File: src/rtl/spi_xfer_queue_pkg.sv
// Shared types and helpers for the SPI byte-stream front end.
package spi_xfer_queue_pkg;

    localparam int DATA_W_DEF = 8;

    typedef enum logic [1:0] {
        ST_IDLE      = 2'd0,
        ST_ISSUE     = 2'd1,
        ST_WAIT_DONE = 2'd2,
        ST_WAIT_CLR  = 2'd3
    } xfer_state_t;

    // Occupancy counters must represent 0..DEPTH inclusive.
    function automatic int lvl_w(input int depth);
        return $clog2(depth) + 1;
    endfunction

endpackage

File: src/rtl/spi_byte_fifo.sv
// Synchronous show-ahead byte FIFO with occupancy output and synchronous clear.
module spi_byte_fifo
    import spi_xfer_queue_pkg::*;
#(
    parameter  int DATA_W = DATA_W_DEF,
    parameter  int DEPTH  = 4,
    localparam int LW     = lvl_w(DEPTH),
    localparam int AW     = $clog2(DEPTH)
) (
    input  logic              clk,
    input  logic              rst_n,
    input  logic              clear,
    input  logic              push,
    input  logic [DATA_W-1:0] push_data,
    input  logic              pop,
    output logic [DATA_W-1:0] head,
    output logic [LW-1:0]     level
);

    logic [DEPTH-1:0][DATA_W-1:0] mem;
    logic [AW-1:0]                wr_ptr;
    logic [AW-1:0]                rd_ptr;
    logic                         do_push;
    logic                         do_pop;

    assign do_push = push && (level != LW'(DEPTH));
    assign do_pop  = pop && (level != '0);
    assign head    = mem[rd_ptr];

    // Pointers wrap for free because DEPTH is a power of two.
    always_ff @(posedge clk or negedge rst_n) begin
        if (!rst_n) begin
            mem    <= '0;
            wr_ptr <= '0;
            rd_ptr <= '0;
            level  <= '0;
        end else if (clear) begin
            wr_ptr <= '0;
            rd_ptr <= '0;
            level  <= '0;
        end else begin
            if (do_push) begin
                mem[wr_ptr] <= push_data;
                wr_ptr      <= wr_ptr + AW'(1);
            end
            if (do_pop)
                rd_ptr <= rd_ptr + AW'(1);
            case ({do_push, do_pop})
                2'b10:   level <= level + LW'(1);
                2'b01:   level <= level - LW'(1);
                default: level <= level;
            endcase
        end
    end

endmodule

File: src/rtl/spi_xfer_queue.sv
// Byte-stream front end for SPI_Master: TX bytes become start/data_in transactions,
// returned data_out bytes are queued for the host on done.
module spi_xfer_queue
    import spi_xfer_queue_pkg::*;
#(
    parameter  int DATA_W  = DATA_W_DEF,
    parameter  int DEPTH   = 4,
    parameter  int DONE_TO = 1024,
    localparam int LW      = lvl_w(DEPTH)
) (
    input  logic              clk,
    input  logic              reset,
    input  logic [DATA_W-1:0] tx_data,
    input  logic              tx_valid,
    output logic              tx_ready,
    output logic [DATA_W-1:0] rx_data,
    output logic              rx_valid,
    input  logic              rx_ready,
    input  logic              flush,
    output logic              spi_start,
    output logic [DATA_W-1:0] spi_data_in,
    input  logic [DATA_W-1:0] spi_data_out,
    input  logic              spi_done,
    output logic              busy,
    output logic [LW-1:0]     tx_level,
    output logic [LW-1:0]     rx_level,
    output logic              err_to
);

    // The ISSUE cycle counts toward the budget, so spi_start stays high exactly
    // DONE_TO cycles on a timeout (DONE_TO must be >= 2).
    localparam int            CW      = $clog2(DONE_TO + 1);
    localparam logic [CW-1:0] TO_LAST = CW'(DONE_TO - 2);

    xfer_state_t       state;
    logic [CW-1:0]     to_cnt;
    logic [DATA_W-1:0] tx_head;
    logic              flush_go;
    logic              can_issue;
    logic              tx_push;
    logic              rx_push;
    logic              rx_pop;

    assign busy      = (state != ST_IDLE);
    assign flush_go  = flush && (state == ST_IDLE);
    assign tx_ready  = (tx_level != LW'(DEPTH)) && !flush;
    assign tx_push   = tx_valid && tx_ready;
    assign rx_valid  = (rx_level != '0);
    assign rx_pop    = rx_valid && rx_ready;
    assign rx_push   = (state == ST_WAIT_DONE) && spi_done;
    // An RX slot is reserved before issue, so a returning byte always fits.
    assign can_issue = (state == ST_IDLE) && (tx_level != '0) &&
                       (rx_level != LW'(DEPTH)) && !spi_done && !flush;

    spi_byte_fifo #(.DATA_W(DATA_W), .DEPTH(DEPTH)) u_tx_fifo (
        .clk       (clk),
        .rst_n     (reset),
        .clear     (flush_go),
        .push      (tx_push),
        .push_data (tx_data),
        .pop       (can_issue),
        .head      (tx_head),
        .level     (tx_level)
    );

    spi_byte_fifo #(.DATA_W(DATA_W), .DEPTH(DEPTH)) u_rx_fifo (
        .clk       (clk),
        .rst_n     (reset),
        .clear     (flush_go),
        .push      (rx_push),
        .push_data (spi_data_out),
        .pop       (rx_pop),
        .head      (rx_data),
        .level     (rx_level)
    );

    always_ff @(posedge clk or negedge reset) begin
        if (!reset) begin
            state       <= ST_IDLE;
            spi_start   <= 1'b0;
            spi_data_in <= '0;
            err_to      <= 1'b0;
            to_cnt      <= '0;
        end else begin
            case (state)
                ST_IDLE: begin
                    if (flush)
                        err_to <= 1'b0;
                    if (can_issue) begin
                        spi_data_in <= tx_head;
                        spi_start   <= 1'b1;
                        state       <= ST_ISSUE;
                    end
                end
                ST_ISSUE: begin
                    to_cnt <= '0;
                    state  <= ST_WAIT_DONE;
                end
                ST_WAIT_DONE: begin
                    if (spi_done) begin
                        spi_start <= 1'b0;
                        state     <= ST_WAIT_CLR;
                    end else if (to_cnt == TO_LAST) begin
                        spi_start <= 1'b0;
                        err_to    <= 1'b1;
                        state     <= ST_WAIT_CLR;
                    end else begin
                        to_cnt <= to_cnt + CW'(1);
                    end
                end
                ST_WAIT_CLR: begin
                    if (!spi_done)
                        state <= ST_IDLE;
                end
                default: state <= ST_IDLE;
            endcase
        end
    end

endmodule

File: config.mk
export PLATFORM = asap7
export DESIGN_NAME = spi_xfer_queue
export DESIGN_NICKNAME = d
export VERILOG_FILES = /design/src/rtl/spi_xfer_queue_pkg.sv /design/src/rtl/spi_byte_fifo.sv /design/src/rtl/spi_xfer_queue.sv
export SDC_FILE = /design/constraint.sdc
export NUM_CORES = 1
export LEC_CHECK = 0
export BUFFER_PORTS_ARGS = -buffer_cell BUFx2_ASAP7_75t_R
export CAP_MARGIN = 5
export CORE_UTILIZATION = 55
export CORNER = BC
export CTS_CLUSTER_SIZE = 20
export DETAILED_ROUTE_END_ITERATION = 8
export PLACE_DENSITY_LB_ADDON = 0.12
export SKIP_LAST_GASP = 1
export SYNTH_ARGS = -nofsm -noshare
export SYNTH_HDL_FRONTEND = slang
export SYNTH_SLANG_ARGS = --single-unit
File: constraint.sdc
# times in ps, capacitances in fF
create_clock -name clk -period 340 [get_ports clk]
set_input_delay 34 -clock clk [delete_from_list [all_inputs] [get_ports clk]]
set_output_delay 34 -clock clk [all_outputs]
set_load 0.5 [all_outputs]
After elaboration in Yosys (flattened, before gate mapping) --
Cells that the tools add are included.
Storage, ports and cells: bits in registers 101, output and inout bits 27, logic and storage cells 126
Operators by class: $add $sub $neg 9, magnitude comparators 6, eq/ne operators 17, muxes and demuxes 38, bitwise operators 1, reduce and logical (&&, ||, !) cells 36
Operators with widths (count):
- 32-bit bitwise mux | 2
- 8-bit binary-select mux with 2-bit select | 2
- 8-bit demux with 2-bit select | 2
- 8-bit two-way mux | 4
- 2-bit two-way mux | 12
- 11-bit two-way mux | 2
- 11-bit case mux with 2 select lines | 1
- 1-bit logical AND | 15
- 2-bit nonzero test | 7
- 2-bit by 3-bit less-than comparator with 1-bit output (second input constant) | 4
- 3-bit case mux with 2 select lines | 2
- 3-bit nonzero test | 4
- 11-bit by 1-bit adder with 11-bit output (second input constant) | 1
- 11-bit by 10-bit == test with 1-bit output (second input constant) | 1
- 3-bit AND reduction | 3
- 2-bit by 1-bit adder with 2-bit output (second input constant) | 4
- 2-bit == test (second input constant) | 4
- 2-bit inequality test (second input constant) | 4
- 2-bit case mux with 4 select lines | 1
- 3-bit by 1-bit adder with 3-bit output (second input constant) | 2
- 2-bit by 1-bit == test with 1-bit output (second input constant) | 3
- 1-bit two-way mux | 6
- 3-bit two-way mux | 2
- 3-bit inequality test (second input constant) | 2
- other kinds (10) | 17

Depth between registers and ports, before layout --
Gate-level depths: netlist of run 1.
depth in word-level cells 9, mapped depth 9, mapped depth without buffers 6

Cells and area by module --
Synthesis of run 1 repeated with hierarchy kept, for this count alone.
Unflattened totals: cell total of the unflattened synthesis 575, area, all modules 81.181 µm²
By module, submodules not included:
- spi_byte_fifo | times used 2, cells each 225, area each 31.551 µm², sequential area each 14.784 µm²
- spi_xfer_queue | times used 1, cells each 125, area each 18.079 µm², sequential area each 8.719 µm²

Worst setup path after synthesis of run 1 --
No wires, ideal clock.
path kind register to register, start reg state[0], end reg u_rx_fifo.mem[6] in the netlist's numbering, library setup time 14.6 ps, data arrival time 201.6 ps, required time 325.4 ps, setup slack 123.8 ps, stages on the path, launching flop included 8, buffers on the path 2, path through DFFASRHQNx1 INVx1 OR3x2 OR5x1 BUFx3 BUFx3 NAND2x1 OA21x2
Between the ends: word-level cells in the longest chain between the ends 4, elaborated cells between the ends (all ways) 7, classes of those cells eq/ne (1); bitwise (1); reduce/logical (5)
RTL lines:
- start: declaration | line spi_xfer_queue.sv:35 | xfer_state_t state;
- start signal: assignment | line spi_xfer_queue.sv:79 | state <= ST_IDLE;
- start signal: assignment | line spi_xfer_queue.sv:92 | state <= ST_ISSUE;
- start signal: assignment | line spi_xfer_queue.sv:97 | state <= ST_WAIT_DONE;
- 2-bit == test / 2-bit logical NOT (equally long branches) | line spi_xfer_queue.sv:50, spi_xfer_queue.sv:45
- 1-bit logical AND (on tied branches) | line spi_xfer_queue.sv:50, spi_xfer_queue.sv:45
- 1-bit logical AND / 1-bit NOT (equally long branches)
- 2-bit AND reduction (no line) (*)
- end signal: indexed assignment | line spi_byte_fifo.sv:43 | mem[wr_ptr] <= push_data;
- end: declaration | line spi_byte_fifo.sv:20 | logic [DEPTH-1:0][DATA_W-1:0] mem;
Mark *: on every way between the ends. The rest lies on a longest branch, timed or not. A chain may end at the register's enable or synchronous reset.

Worst setup path after layout of run 1 --
start reg u_rx_fifo.rd_ptr[1], end out rx_data[3]
Between the ends: word-level cells in the longest chain between the ends 2
RTL lines:
- start: declaration | line spi_byte_fifo.sv:22 | logic [AW-1:0] rd_ptr;
- start signal: assignment | line spi_byte_fifo.sv:47 | rd_ptr <= rd_ptr + AW'(1);
- 8-bit binary-select mux with 2-bit select | line spi_byte_fifo.sv:28 | assign head = mem[rd_ptr];
- 8-bit two-way mux (not written as such) | line spi_byte_fifo.sv:28
- end: declaration | line spi_xfer_queue.sv:16 | output logic [DATA_W-1:0] rx_data,
Every way passes these cells. The select of a mux whose other input is x is not followed.

==> results of run 1 <==
## stage by stage
step                util (%)  hold WS [ps]
finish                 64.73         9.919
global route           64.73         7.070
CTS                    64.62       0.02112
detailed placement     62.22         39.49
global placement       62.22         39.32
floorplan                  -         17.10
## cell families after synthesis
group / share of synthesized area (%)
AOI/OAI and AO/OA: 20.92
buffers and inverters: 7.096
DFF: 49.04
xor gates and xnor gates: 2.054
other: 0.05602
and+or+nand+nor: 20.84
## power groups by stage
stage / sequential [mW] / combinational [mW] / clock, mW
floorplan: 0.880 / 0.906 / 0
CTS: 0.923 / 0.995 / 0.290
detailed placement: 0.936 / 0.988 / 0
global route: 0.938 / 1.04 / 0.304
global placement: 0.933 / 0.974 / 0
finish: 0.924 / 0.993 / 0.288
## registers in the layout (all words and copies together) (netlist names), 2 cells and up
name	cells
u_tx_fifo.mem	32
u_rx_fifo.level	3
u_tx_fifo.rd_ptr	2
u_rx_fifo.rd_ptr	2
to_cnt	11
u_tx_fifo.wr_ptr	2
spi_data_in	8
u_rx_fifo.wr_ptr	2
u_tx_fifo.level	3
state	2
u_rx_fifo.mem	32
## layout make-up
type	instances	area [µm²]
clock inverters	3	0.4811
well taps	86	2.508
tie cells	101	4.418
multi-input cells	343	34.20
repair buffers	68	5.059
flip-flops and latches	101	38.29
clock buffers	13	1.735
inverters	58	2.581
fillers	750	48.65
## worst max path at each step
stage,start,to
floorplan,state[0],u_rx_fifo.mem[6]
finish,u_rx_fifo.rd_ptr[1],rx_data[3]
CTS,u_rx_fifo.rd_ptr[1],rx_data[3]
detailed placement,u_rx_fifo.level[1],u_rx_fifo.mem[2]
global placement,u_rx_fifo.level[1],u_rx_fifo.mem[6]
global route,u_rx_fifo.rd_ptr[1],rx_data[3]
## synthesized netlist by cell type
cell type                number  area [µm²]
AND2x2_ASAP7_75t_R           22       1.925
AND2x4_ASAP7_75t_R            1      0.1458
AND3x1_ASAP7_75t_R           15       1.312
AND4x1_ASAP7_75t_R            4      0.4082
AO211x2_ASAP7_75t_R           1      0.2333
AO21x1_ASAP7_75t_R           38       3.324
AO21x2_ASAP7_75t_R            1      0.1021
AO31x2_ASAP7_75t_R            1      0.2333
AOI211x1_ASAP7_75t_R          2      0.3499
AOI21x1_ASAP7_75t_R          10       1.166
AOI22x1_ASAP7_75t_R           1      0.1458
BUFx2_ASAP7_75t_R            23       1.677
BUFx3_ASAP7_75t_R            10      0.8748
BUFx4f_ASAP7_75t_R            1      0.1166
BUFx6f_ASAP7_75t_R            2      0.2916
DFFASRHQNx1_ASAP7_75t_R     101       38.29
INVx1_ASAP7_75t_R            57       2.493
INVx4_ASAP7_75t_R             1     0.08748
NAND2x1_ASAP7_75t_R          74       6.474
NAND3x1_ASAP7_75t_R           1      0.1604
NOR2x1_ASAP7_75t_R           23       2.012
OA211x2_ASAP7_75t_R          30       3.499
OA21x2_ASAP7_75t_R           53       5.409
OAI21x1_ASAP7_75t_R          16       1.866
OR2x2_ASAP7_75t_R            11      0.9623
OR2x4_ASAP7_75t_R             1      0.1166
OR3x1_ASAP7_75t_R            13       1.137
OR3x2_ASAP7_75t_R             3      0.3062
OR3x4_ASAP7_75t_R             1      0.1312
OR4x1_ASAP7_75t_R             7      0.7144
OR4x2_ASAP7_75t_R             1      0.1166
OR5x1_ASAP7_75t_R             3      0.3499
TIEHIx1_ASAP7_75t_R           1     0.04374
XNOR2x2_ASAP7_75t_R           9       1.443
XOR2x2_ASAP7_75t_R            1      0.1604
## routing by layer
metal | GRT usage [%] | vias to the layer above | wire [µm]
M7 | 0 | - | 0
M6 | 0 | 0 | 0
M5 | 2.997 | 0 | 40
M4 | 2.134 | 37 | 121
M3 | 17.07 | 291 | 653
M2 | 22.17 | 2910 | 558
M1 | - | 1964 | -
==> flow_summary.rst, run 1 <==
.. list-table::
   :header-rows: 1

   * - Metric
     - Value
   * - Maximum fanout along the worst path
     - 11
   * - Least-Margin Pin Slew
     - 121.7 ps
   * - Worst min-delay path class
     - primary input to asynchronous set/reset pin
   * - Port buffer count
     - 48
   * - Number of nets with antenna violations after detailed routing
     - 0
   * - H-tree depth
     - 3
   * - Total Power Consumption
     - 2.205 mW
   * - Source-to-sink clock delay at the later pin of the worst-skew pair
     - 49 ps
   * - Count of cell types in the netlist
     - 35
   * - Clock period minus worst slack
     - 263.6 ps
   * - Crit path buffers/inverters
     - 2
   * - Post-CTS Setup Repair Bufs
     - 0
   * - Count of cells resized by post-cts repair
     - 0
   * - Maximum capacitance violations
     - 0
   * - Num ports
     - 49
   * - Via Count
     - 5202
   * - PD cells
     - 24700 mW/mm²
   * - Area added between synthesis and finish
     - 14.34%
   * - Cts hold-fix bufs
     - 15
   * - Cell-internal power
     - 1.435 mW
   * - GRT Util Overall
     - 8.977%
   * - Vias per inst
     - 6.730
   * - Proportion of power drawn by the clock network
     - 13.1%
   * - Via count of the first global-routing pass
     - 4777
   * - Die span in x
     - 13.91 µm
   * - Clock tree from TritonCTS
     - built
   * - CTS max path bufs
     - 2
   * - Kind of critical path
     - flip-flop to output pin
   * - Clock root buffer master
     - BUFx4_ASAP7_75t_R
   * - Worst Skew
     - 3.551 ps
   * - Final standard cell area without fillers
     - 89.27 µm²
   * - Fraction of the yosys area taken by sequential cells
     - 49.04%
   * - R2r worst-path depth
     - 5
   * - Count of endpoints failing hold in the final timing report
     - 0
   * - Inst Count DP
     - 740
   * - N_diodes
     - 0
   * - Floorplan Core Area
     - 137.9 µm²
   * - Detailed-placement wirelength estimate
     - 942.2 µm
   * - Placement Rows
     - 43
   * - WL/cell
     - 1.779 µm
   * - Clock transition at the registers of the reported paths
     - 21 ps
   * - Net count, final
     - 704
   * - Leakage power figure
     - 43.26 nW
   * - Total DRC errors in the routed layout
     - 0
   * - Wire length of the first global-routing pass
     - 2272 µm
   * - Fraction of final layout cells with drive strength greater than 1
     - 32.17%
   * - Final WS setup
     - 76.38 ps
   * - Reg-to-reg endpoint
     - u_rx_fifo.mem[2]
   * - Status
     - finished, final reports clean
   * - Standard cell area after detailed placement
     - 85.82 µm²
   * - Placer Congestion
     - 0.5351
   * - Count of TritonRoute iterations in the first routing pass
     - 3
   * - Maximum clock frequency
     - 3.793 GHz
   * - Worst-case vdd ir drop
     - 7742 µV
   * - Post-Route Setup TNS
     - 0 ps
   * - Warnings from Yosys
     - 1
   * - Worst endpoint data arrival time
     - 230 ps
   * - Final critical-path share of the clock period
     - 77.54%
   * - Setup repair after global routing missed its margin
     - no
   * - Sort of element at the start of the critical path
     - flip-flop
   * - Family of cells with the greatest summed delay on the critical path
     - flip-flops
   * - Crit-path cells
     - INVx1 > OA211x2 > AO21x1 > BUFx2
   * - Fraction of power spent switching nets
     - 34.91%
   * - Final cell count without fillers
     - 773
   * - Number of buffers created by CTS
     - 9
   * - Crit-path slowest cell
     - DFFASRHQNx1_ASAP7_75t_R
   * - Initial standard-cell utilization of the core
     - 56.61%
   * - Critical path's largest stage delay
     - 72 ps
   * - Worst-case setup slack after placement
     - 95.82 ps
   * - Final Max Tran Viols
     - 0
   * - Post-synthesis cell count
     - 539
   * - FF+latch count, synth
     - 101
   * - Worst-case headroom to the max-slew limit
     - 61.98%
   * - Number of DRC violations after detailed-routing iteration 0
     - 82
   * - Part of the power in registers
     - 41.9%
   * - Summed instance area of the synthesized netlist
     - 78.08 µm²
   * - Total die area
     - 193.6 µm²
   * - Logic depth of the worst setup path including buffers
     - 4
   * - Slack of the worst reg-to-reg path
     - 89 ps
   * - GR Overflow Total
     - 0
   * - Endpoint type of the worst setup path
     - output pin
   * - Power dissipated by switching net loads
     - 0.7698 mW
   * - Largest net degree at the start of global routing
     - 70
   * - Synth Area per Inst
     - 0.1449 µm²
   * - Die extent in y
     - 13.91 µm
   * - Commonest cells after routing, fill and taps aside
     - DFFASRHQNx1_ASAP7_75t_R (101), TIEHIx1_ASAP7_75t_R (101), NAND2x1_ASAP7_75t_R (74)
   * - Overall routed net length
     - 1375 µm
   * - Part of the power in combinational logic
     - 45.0%
   * - Data required time of the critical path
     - 306 ps
   * - Final setup vio count
     - 0
   * - CTS sink count
     - 101
   * - R2r startpoint
     - u_rx_fifo.level[1]
Note: power is estimated with default switching activity, not from simulation.
==> run 2: changes to the inputs <==
--- a/config.mk
+++ b/config.mk
@@ -7,7 +7,7 @@
 export LEC_CHECK = 0
 export BUFFER_PORTS_ARGS = -buffer_cell BUFx2_ASAP7_75t_R
 export CAP_MARGIN = 5
-export CORE_UTILIZATION = 55
+export CORE_UTILIZATION = 54
 export CORNER = BC
 export CTS_CLUSTER_SIZE = 20
 export DETAILED_ROUTE_END_ITERATION = 8
==> constraint.sdc (replaced) <==
# times in ps, capacitances in fF
create_clock -name clk -period 232 [get_ports clk]
set_input_delay 23.2 -clock clk [delete_from_list [all_inputs] [get_ports clk]]
set_output_delay 23.2 -clock clk [all_outputs]
set_load 0.5 [all_outputs]
==> run 2 against run 1 <==
Against the previous run: sequential cell count is the same; sequential power increased by 44%; global-route usage rose by 0.29 points; count of clock-buffer cells in the layout stayed put; worst setup slack got worse by 67 ps; critical endpoint is now u_rx_fifo.mem[2]; largest cell class unchanged; largest power group unchanged.
==> flow_summary.rst, run 2 (synthesis results as in run 1) <==
.. list-table::
   :header-rows: 1

   * - Metric
     - Value
   * - Net count, final
     - 750 (+6.5%)
   * - Maximum fanout along the worst path
     - 16 (+5)
   * - End point of the most critical hold path
     - u_rx_fifo.mem[8]
   * - Worst-case headroom to the max-slew limit
     - 67.01% (+5.0 points)
   * - Endpoint type of the worst setup path
     - flip-flop
   * - Cell-internal power
     - 2.133 mW (+49%)
   * - M4 wire length
     - 117 µm (-3.3%)
   * - Clock period minus worst slack
     - 222.7 ps
   * - Final WS setup
     - 9.335 ps (-67.04 ps)
   * - Number of buffers created by CTS
     - 9 (unchanged)
   * - Number of cells on the worst hold path
     - 3
   * - GRT Util Overall
     - 9.262% (+0.29 points)
   * - Commonest cells after routing, fill and taps aside
     - DFFASRHQNx1_ASAP7_75t_R (101), TIEHIx1_ASAP7_75t_R (101), BUFx2_ASAP7_75t_R (92)
   * - Area added between synthesis and finish
     - 19.05%
   * - Detailed-placement wirelength estimate
     - 1002 µm (+6.3%)
   * - Worst-case setup slack after placement
     - 13.86 ps (-81.97 ps)
   * - Fraction of final layout cells with drive strength greater than 1
     - 36.43% (+4.3 points)
   * - Port buffer count
     - 48 (unchanged)
   * - Count of cells resized by post-cts repair
     - 0 (unchanged)
   * - Final critical-path share of the clock period
     - 95.98%
   * - H-tree depth
     - 3 (unchanged)
   * - Placement Rows
     - 44 (+2.3%)
   * - M3 layer wire length in the routed design
     - 703 µm (+7.7%)
   * - R2r startpoint
     - state[0]
   * - Sort of element at the start of the critical path
     - flip-flop
   * - Maximum clock frequency
     - 4.491 GHz
   * - M2 WL
     - 593 µm (+6.3%)
   * - Die span in x
     - 14.02 µm (+0.79%)
   * - Source-to-sink clock delay at the later pin of the worst-skew pair
     - 50 ps (about the same)
   * - Clock tree from TritonCTS
     - built
   * - Worst-case vdd ir drop
     - 7240 µV (-6.5%)
   * - Die extent in y
     - 14.02 µm (+0.79%)
   * - Status
     - finished, final reports clean
   * - Post-Route Setup TNS
     - 0 ps (unchanged)
   * - Part of the power in registers
     - 40.6% (-1.3 points)
   * - GR Overflow Total
     - 0 (unchanged)
   * - N_diodes
     - 0 (unchanged)
   * - Final cell count without fillers
     - 821 (+6.2%)
   * - Slack of the worst reg-to-reg path
     - 9 ps (-80 ps)
   * - Total Power Consumption
     - 3.280 mW (+49%)
   * - Via Count
     - 5388 (+3.6%)
   * - Fraction of power spent switching nets
     - 34.96% (+0.042 points)
   * - Worst Skew
     - 3.439 ps (-0.1118 ps)
   * - Data required time of the critical path
     - 269 ps (-37 ps)
   * - Worst min-delay path class
     - primary input to flip-flop
   * - CTS max path bufs
     - 2 (unchanged)
   * - Final Max Tran Viols
     - 0 (unchanged)
   * - Vias per inst
     - 6.563 (-2.5%)
   * - Setup repair after global routing missed its margin
     - no
   * - Part of the power in combinational logic
     - 46.9% (+1.9 points)
   * - Count of endpoints failing hold in the final timing report
     - 0 (unchanged)
   * - Power dissipated by switching net loads
     - 1.146 mW (+49%)
   * - Total die area
     - 196.7 µm² (+1.6%)
   * - Kind of critical path
     - flip-flop to flip-flop
   * - Clock root buffer master
     - BUFx4_ASAP7_75t_R
   * - Wire length of the first global-routing pass
     - 2371 µm (+4.4%)
   * - Number of DRC violations after detailed-routing iteration 0
     - 125 (+52%)
   * - Post-CTS Setup Repair Bufs
     - 0 (unchanged)
   * - Initial standard-cell utilization of the core
     - 54.82% (-1.8 points)
   * - Number of nets with antenna violations after detailed routing
     - 0 (unchanged)
   * - Least-Margin Pin Slew
     - 105.6 ps (-16.12 ps)
   * - Min-Delay Startpoint
     - spi_data_out[0]
   * - Worst endpoint data arrival time
     - 259 ps (+30 ps)
   * - Largest net degree at the start of global routing
     - 41 (-41%)
   * - R2r worst-path depth
     - 6 (+1)
   * - WL/cell
     - 1.761 µm (-0.98%)
   * - Clock transition at the registers of the reported paths
     - 22 ps (about the same)
   * - Inst Count DP
     - 762 (+3.0%)
   * - Proportion of power drawn by the clock network
     - 12.5% (-0.6 points)
   * - Via count of the first global-routing pass
     - 4996 (+4.6%)
   * - Num ports
     - 49 (unchanged)
   * - Overall routed net length
     - 1446 µm (+5.2%)
   * - Leakage power figure
     - 46.62 nW (+7.8%)
   * - Maximum capacitance violations
     - 0 (unchanged)
   * - Number of fillers in the final layout
     - 771 (+2.8%)
   * - Final setup vio count
     - 0 (unchanged)
   * - Floorplan Core Area
     - 142.4 µm² (+3.3%)
   * - PD cells
     - 35280 mW/mm² (+43%)
   * - CTS sink count
     - 101 (unchanged)
   * - Largest registers ranked by flip-flop count
     - u_rx_fifo.mem: 32 flops, u_tx_fifo.mem: 32 flops, to_cnt: 11 flops
   * - Cts hold-fix bufs
     - 36 (+21)
   * - Placer Congestion
     - 0.5505 (+2.9%)
   * - Total DRC errors in the routed layout
     - 0 (unchanged)
   * - Count of TritonRoute iterations in the first routing pass
     - 3 (unchanged)
   * - Reg-to-reg endpoint
     - u_rx_fifo.mem[2]
run 2: metrics by stage:
stage                     instance area (µm²)  utilization, %  hold WS, ps
after global routing                    92.95           65.26       0.2058
after floorplan                         82.45               -        6.297
final                                   92.95           65.26        2.336
after global placement                  87.68           61.57        38.72
after CTS                               92.44           64.91       0.1370
after detailed placement                87.68           61.57        39.42
run 2: area by class of cell:
cell class	count	area, µm²	share of cell area [%]
Multi-Input combinational cell	343	34.20	36.80
Timing Repair Buffer	114	8.763	9.427
Sequential cell	101	38.29	41.19
Tap cell	88	2.566	2.761
Inverter	58	2.581	2.776
Tie cell	101	4.418	4.753
Clock inverter	3	0.4957	0.5333
Clock buffer	13	1.633	1.757
run 2: worst max-delay path by stage:
| stage | cells past startpoint | slack [ps] | end | startpoint |
|---|---|---|---|---|
| after global placement | 6 | 14 | spi_data_in[2] | state[1] |
| after CTS | 6 | 9 | spi_data_in[2] | state[1] |
| final | 6 | 9 | u_rx_fifo.mem[2] | state[0] |
| after floorplan | 7 | 16 | u_rx_fifo.mem[6] | state[0] |
| after global routing | 6 | 1 | spi_data_in[2] | state[1] |
| after detailed placement | 6 | 14 | u_tx_fifo.level[2] | state[1] |
run 2: worst max-delay path: stages, from the launching register on:
cell                     delay, ps
DFFASRHQNx1_ASAP7_75t_R         60
INVx1_ASAP7_75t_R               20
OR3x2_ASAP7_75t_R               35
OR5x1_ASAP7_75t_R               33
BUFx3_ASAP7_75t_R               23
NAND2x1_ASAP7_75t_R             14
OA21x2_ASAP7_75t_R              17
run 2: power groups by stage:
stage	combinational, mW	sequential (mW)	clock [mW]
floorplan	1.33	1.29	0
global placement	1.50	1.35	0
detailed placement	1.52	1.35	0
CTS	1.54	1.33	0.414
global route	1.61	1.35	0.431
finish	1.54	1.33	0.410
run 2: metal layers:
metal | share of wire [%] | vias up | global-route usage [%]
M4 | 8.1 | 36 | 1.830
M1 | - | 2056 | -
M7 | 0 | - | 0
M5 | 2.2 | 0 | 2.695
M3 | 49 | 269 | 18.17
M6 | 0 | 0 | 0
M2 | 41 | 3027 | 22.73
==> run 3: changes to the inputs <==
--- a/config.mk
+++ b/config.mk
@@ -5,12 +5,14 @@
 export SDC_FILE = /design/constraint.sdc
 export NUM_CORES = 1
 export LEC_CHECK = 0
+export ABC_AREA = 1
 export BUFFER_PORTS_ARGS = -buffer_cell BUFx2_ASAP7_75t_R
 export CAP_MARGIN = 5
-export CORE_UTILIZATION = 54
+export CORE_UTILIZATION = 55
 export CORNER = BC
 export CTS_CLUSTER_SIZE = 20
 export DETAILED_ROUTE_END_ITERATION = 8
+export GPL_ROUTABILITY_DRIVEN = 0
 export PLACE_DENSITY_LB_ADDON = 0.12
 export SKIP_LAST_GASP = 1
 export SYNTH_ARGS = -nofsm -noshare
==> run 3 against run 2 <==
Against the previous run: the run now ends with negative hold slack unresolved; clock power is 13% lower; sequential power hardly changed; design area is 1.3% higher; critical endpoint is now u_rx_fifo.mem[22]; power is 0.85% lower; sequential cell count stayed put; register-to-register slack worse by 2 ps.
==> flow_summary.rst, run 3 <==
.. list-table::
   :header-rows: 1

   * - Metric
     - Value
   * - PD cells
     - 34540 mW/mm² (-2.1%)
   * - Via Count
     - 5452 (+1.2%)
   * - Crit path buffers/inverters
     - 1 (-1)
   * - Die span in x
     - 14.06 µm (+0.26%)
   * - WL/cell
     - 1.680 µm (-4.6%)
   * - CTS sink count
     - 101 (unchanged)
   * - Port buffer count
     - 48 (unchanged)
   * - GRT Util Overall
     - 9.154% (-0.11 points)
   * - Status
     - finished with violations
   * - Number of buffers created by CTS
     - 9 (unchanged)
   * - Clock transition at the registers of the reported paths
     - 23 ps (about the same)
   * - Total die area
     - 197.7 µm² (+0.53%)
   * - Source-to-sink clock delay at the later pin of the worst-skew pair
     - 50 ps (about the same)
   * - Clock period minus worst slack
     - 224.6 ps (+1.907 ps)
   * - Net count, final
     - 774 (+3.2%)
   * - Critical path's largest stage delay
     - 65 ps (+6 ps)
   * - Crit-path slowest cell
     - DFFASRHQNx1_ASAP7_75t_R
   * - Warnings from Yosys
     - 1 (unchanged)
   * - Endpoint type of the worst setup path
     - flip-flop
   * - Num ports
     - 49 (unchanged)
   * - Worst-case headroom to the max-slew limit
     - 71.63% (+4.6 points)
   * - Leakage power figure
     - 44.19 nW (-5.2%)
   * - Fraction of the yosys area taken by sequential cells
     - 47.85% (-1.2 points)
   * - Total Power Consumption
     - 3.252 mW (-0.85%)
   * - Overall routed net length
     - 1420 µm (-1.8%)
   * - Vias per inst
     - 6.452 (-1.7%)
   * - GR Overflow Total
     - 0 (unchanged)
   * - Final critical-path share of the clock period
     - 96.80% (+0.82 points)
   * - Worst min-delay path class
     - primary input to asynchronous set/reset pin
   * - Part of the power in combinational logic
     - 49.0% (+2.1 points)
   * - Worst endpoint data arrival time
     - 262 ps (+3 ps)
   * - Ys flop type
     - DFFASRHQNx1_ASAP7_75t_R
   * - M2 WL
     - 533 µm (-10%)
   * - Async S/R FF share, synth
     - 100.0% (unchanged)
   * - Part of the power in registers
     - 40.1% (-0.5 points)
   * - Crit-path cells
     - NAND3x2 > AND3x1 > AND3x1 > BUFx3 > AO21x2
   * - FF+latch count, synth
     - 101 (unchanged)
   * - Sort of element at the start of the critical path
     - flip-flop
   * - Most used standard cells in the synthesized netlist
     - AO21x1_ASAP7_75t_R (139), NOR2x1_ASAP7_75t_R (103), DFFASRHQNx1_ASAP7_75t_R (101), INVx1_ASAP7_75t_R (43), NAND2x1_ASAP7_75t_R (28)
   * - Clock tree from TritonCTS
     - built
   * - Most common library cell in the layout ignoring fill and taps
     - AO21x1_ASAP7_75t_R
   * - Synth Area per Inst
     - 0.1444 µm² (-0.29%)
   * - Placement Rows
     - 44 (unchanged)
   * - Count of cell types in the netlist
     - 30 (-14%)
   * - Largest registers ranked by flip-flop count
     - u_rx_fifo.mem: 32 flops, u_tx_fifo.mem: 32 flops, to_cnt: 11 flops
   * - Post-Route Setup TNS
     - 0 ps (unchanged)
   * - Most common cell in the netlist
     - AO21x1_ASAP7_75t_R
   * - CTS max path bufs
     - 2 (unchanged)
   * - Final Max Tran Viols
     - 0 (unchanged)
   * - Number of DRC violations after detailed-routing iteration 0
     - 121 (-3.2%)
   * - Setup repair after global routing missed its margin
     - no
   * - Power dissipated by switching net loads
     - 1.265 mW (+10%)
   * - Kind of critical path
     - flip-flop to flip-flop
   * - Leading post-synthesis cells by cell area
     - DFFASRHQNx1_ASAP7_75t_R (48%), AO21x1_ASAP7_75t_R (15%), NOR2x1_ASAP7_75t_R (11%)
   * - Portion of synthesized cell area occupied by the leading cell type
     - 47.85% (-1.2 points)
   * - Commonest cells after routing, fill and taps aside
     - AO21x1_ASAP7_75t_R (139), NOR2x1_ASAP7_75t_R (103), DFFASRHQNx1_ASAP7_75t_R (101), TIEHIx1_ASAP7_75t_R (101), BUFx2_ASAP7_75t_R (91)
   * - Family of cells with the greatest summed delay on the critical path
     - simple AND/OR/NAND/NOR gates
   * - Worst Skew
     - 3.524 ps (+0.08541 ps)
   * - Post-synthesis cell count
     - 554 (+2.8%)
   * - Cell with the most instances on the worst path
     - AND3x1_ASAP7_75t_R
   * - M3 layer wire length in the routed design
     - 711 µm (+1.1%)
   * - Total DRC errors in the routed layout
     - 0 (unchanged)
   * - Final setup vio count
     - 0 (unchanged)
   * - Maximum capacitance violations
     - 0 (unchanged)
   * - Initial standard-cell utilization of the core
     - 56.18% (+1.4 points)
   * - Wire length of the first global-routing pass
     - 2370 µm (about the same)
   * - M4 wire length
     - 134 µm (+15%)
   * - Floorplan Core Area
     - 142.4 µm² (unchanged)
   * - Count of cells resized by post-cts repair
     - 0 (unchanged)
   * - Largest net degree at the start of global routing
     - 47 (+15%)
   * - Data required time of the critical path
     - 269 ps (about the same)
   * - Summed instance area of the synthesized netlist
     - 80.02 µm² (+2.5%)
   * - Via count of the first global-routing pass
     - 5006 (+0.20%)
   * - Maximum fanout along the worst path
     - 16 (unchanged)
   * - H-tree depth
     - 3 (unchanged)
   * - Detailed-placement wirelength estimate
     - 1002 µm (about the same)
   * - Fraction of final layout cells with drive strength greater than 1
     - 23.65% (-13 points)
   * - Fraction of power spent switching nets
     - 38.90% (+3.9 points)
   * - Die extent in y
     - 14.06 µm (+0.26%)
   * - Proportion of power drawn by the clock network
     - 10.9% (-1.6 points)
   * - Maximum clock frequency
     - 4.453 GHz (-0.85%)
   * - Count of TritonRoute iterations in the first routing pass
     - 3 (unchanged)
   * - Number of nets with antenna violations after detailed routing
     - 0 (unchanged)
   * - Worst-case vdd ir drop
     - 7451 µV (+2.9%)
   * - Violations in the final reports
     - negative hold slack
   * - Top cell type by total area after synthesis
     - DFFASRHQNx1_ASAP7_75t_R
   * - N_diodes
     - 0 (unchanged)
   * - Count of endpoints failing hold in the final timing report
     - 2 (+2)
   * - Cell-internal power
     - 1.987 mW (-6.9%)
   * - Area added between synthesis and finish
     - 17.64%
   * - Worst-case hold slack
     - -3.210 ps (-5.546 ps)
   * - Least-Margin Pin Slew
     - 90.77 ps (-14.78 ps)
   * - Clock root buffer master
     - BUFx4_ASAP7_75t_R
## run 3: power by group through the flow
stage / clock network (mW) / registers [mW] / logic (mW)
2_1_floorplan: 0 / 1.28 / 1.36
3_3_place_gp: 0 / 1.32 / 1.55
3_5_place_dp: 0 / 1.33 / 1.57
4_1_cts: 0.361 / 1.31 / 1.59
5_1_grt: 0.379 / 1.32 / 1.67
6_report: 0.355 / 1.30 / 1.59
## run 3: layout make-up
| class | count | area [µm²] |
|---|---|---|
| clock buffer | 10 | 0.9914 |
| clock inverter | 6 | 0.7727 |
| fill | 780 | 48.29 |
| inverter | 47 | 2.143 |
| multi-input combinational | 375 | 35.91 |
| sequential | 101 | 38.29 |
| tap | 88 | 2.566 |
| tie | 101 | 4.418 |
| timing repair buffer | 117 | 9.040 |
## run 3: worst paths after layout
path	cells after the start	startpoint	slack, ps	end
max	5	u_rx_fifo.level[1]	7	u_rx_fifo.mem[22]
min	3	reset	-3	spi_data_in[6]
max reg2reg	5	u_rx_fifo.level[1]	7	u_rx_fifo.mem[22]
min reg2reg	1	spi_data_in[1]	38	spi_data_in[1]
max in group asynchronous	3	reset	195	to_cnt[5]
min in group clk	5	rx_ready	4	u_rx_fifo.level[2]
## run 3: worst min-delay path: cells and delay by family
| family | cells | cell delay [ps] |
|---|---|---|
| buffers and inverters | 3 | 46 |
## run 3: metal layers
metal  track usage, %  up-vias  part of all wire [%]
M1                  -     2111                     -
M2              21.76     3013                    38
M3              18.31      290                    50
M4              1.983       38                   9.4
M5              2.851        0                   2.8
M6                  0        0                     0
M7                  0        -                     0
## run 3: logic make-up after synthesis
group | synth area share, %
XOR/XNOR | 0.8017
other | 0.05466
AO/OA/AOI/OAI | 23.01
flip-flops | 47.85
AND/OR/NAND/NOR | 21.06
buffers and inverters | 7.216
## run 3: what timing repair did
action | CTS | global route
hold endpoints to repair | 82 | 0
setup buffers | 0 | 1
endpoints found under the setup margin | 0 | 3
hold buffers | 42 | 0
## run 3: through the flow
| step | cells | worst slack [ps] | cell area (µm²) | utilization (%) | hold slack, ps |
|---|---|---|---|---|---|
| floorplan | 654 | 24.57 | 84.39 | - | 6.297 |
| global placement | 786 | 15.96 | 89.22 | 62.64 | 33.41 |
| detailed placement | 786 | 13.64 | 89.22 | 62.64 | 33.45 |
| CTS | 844 | 8.200 | 94.04 | 66.03 | 1.276 |
| global route | 845 | 1.846 | 94.13 | 66.09 | 1.357 |
| finish | 845 | 7.428 | 94.13 | 66.09 | -3.210 |
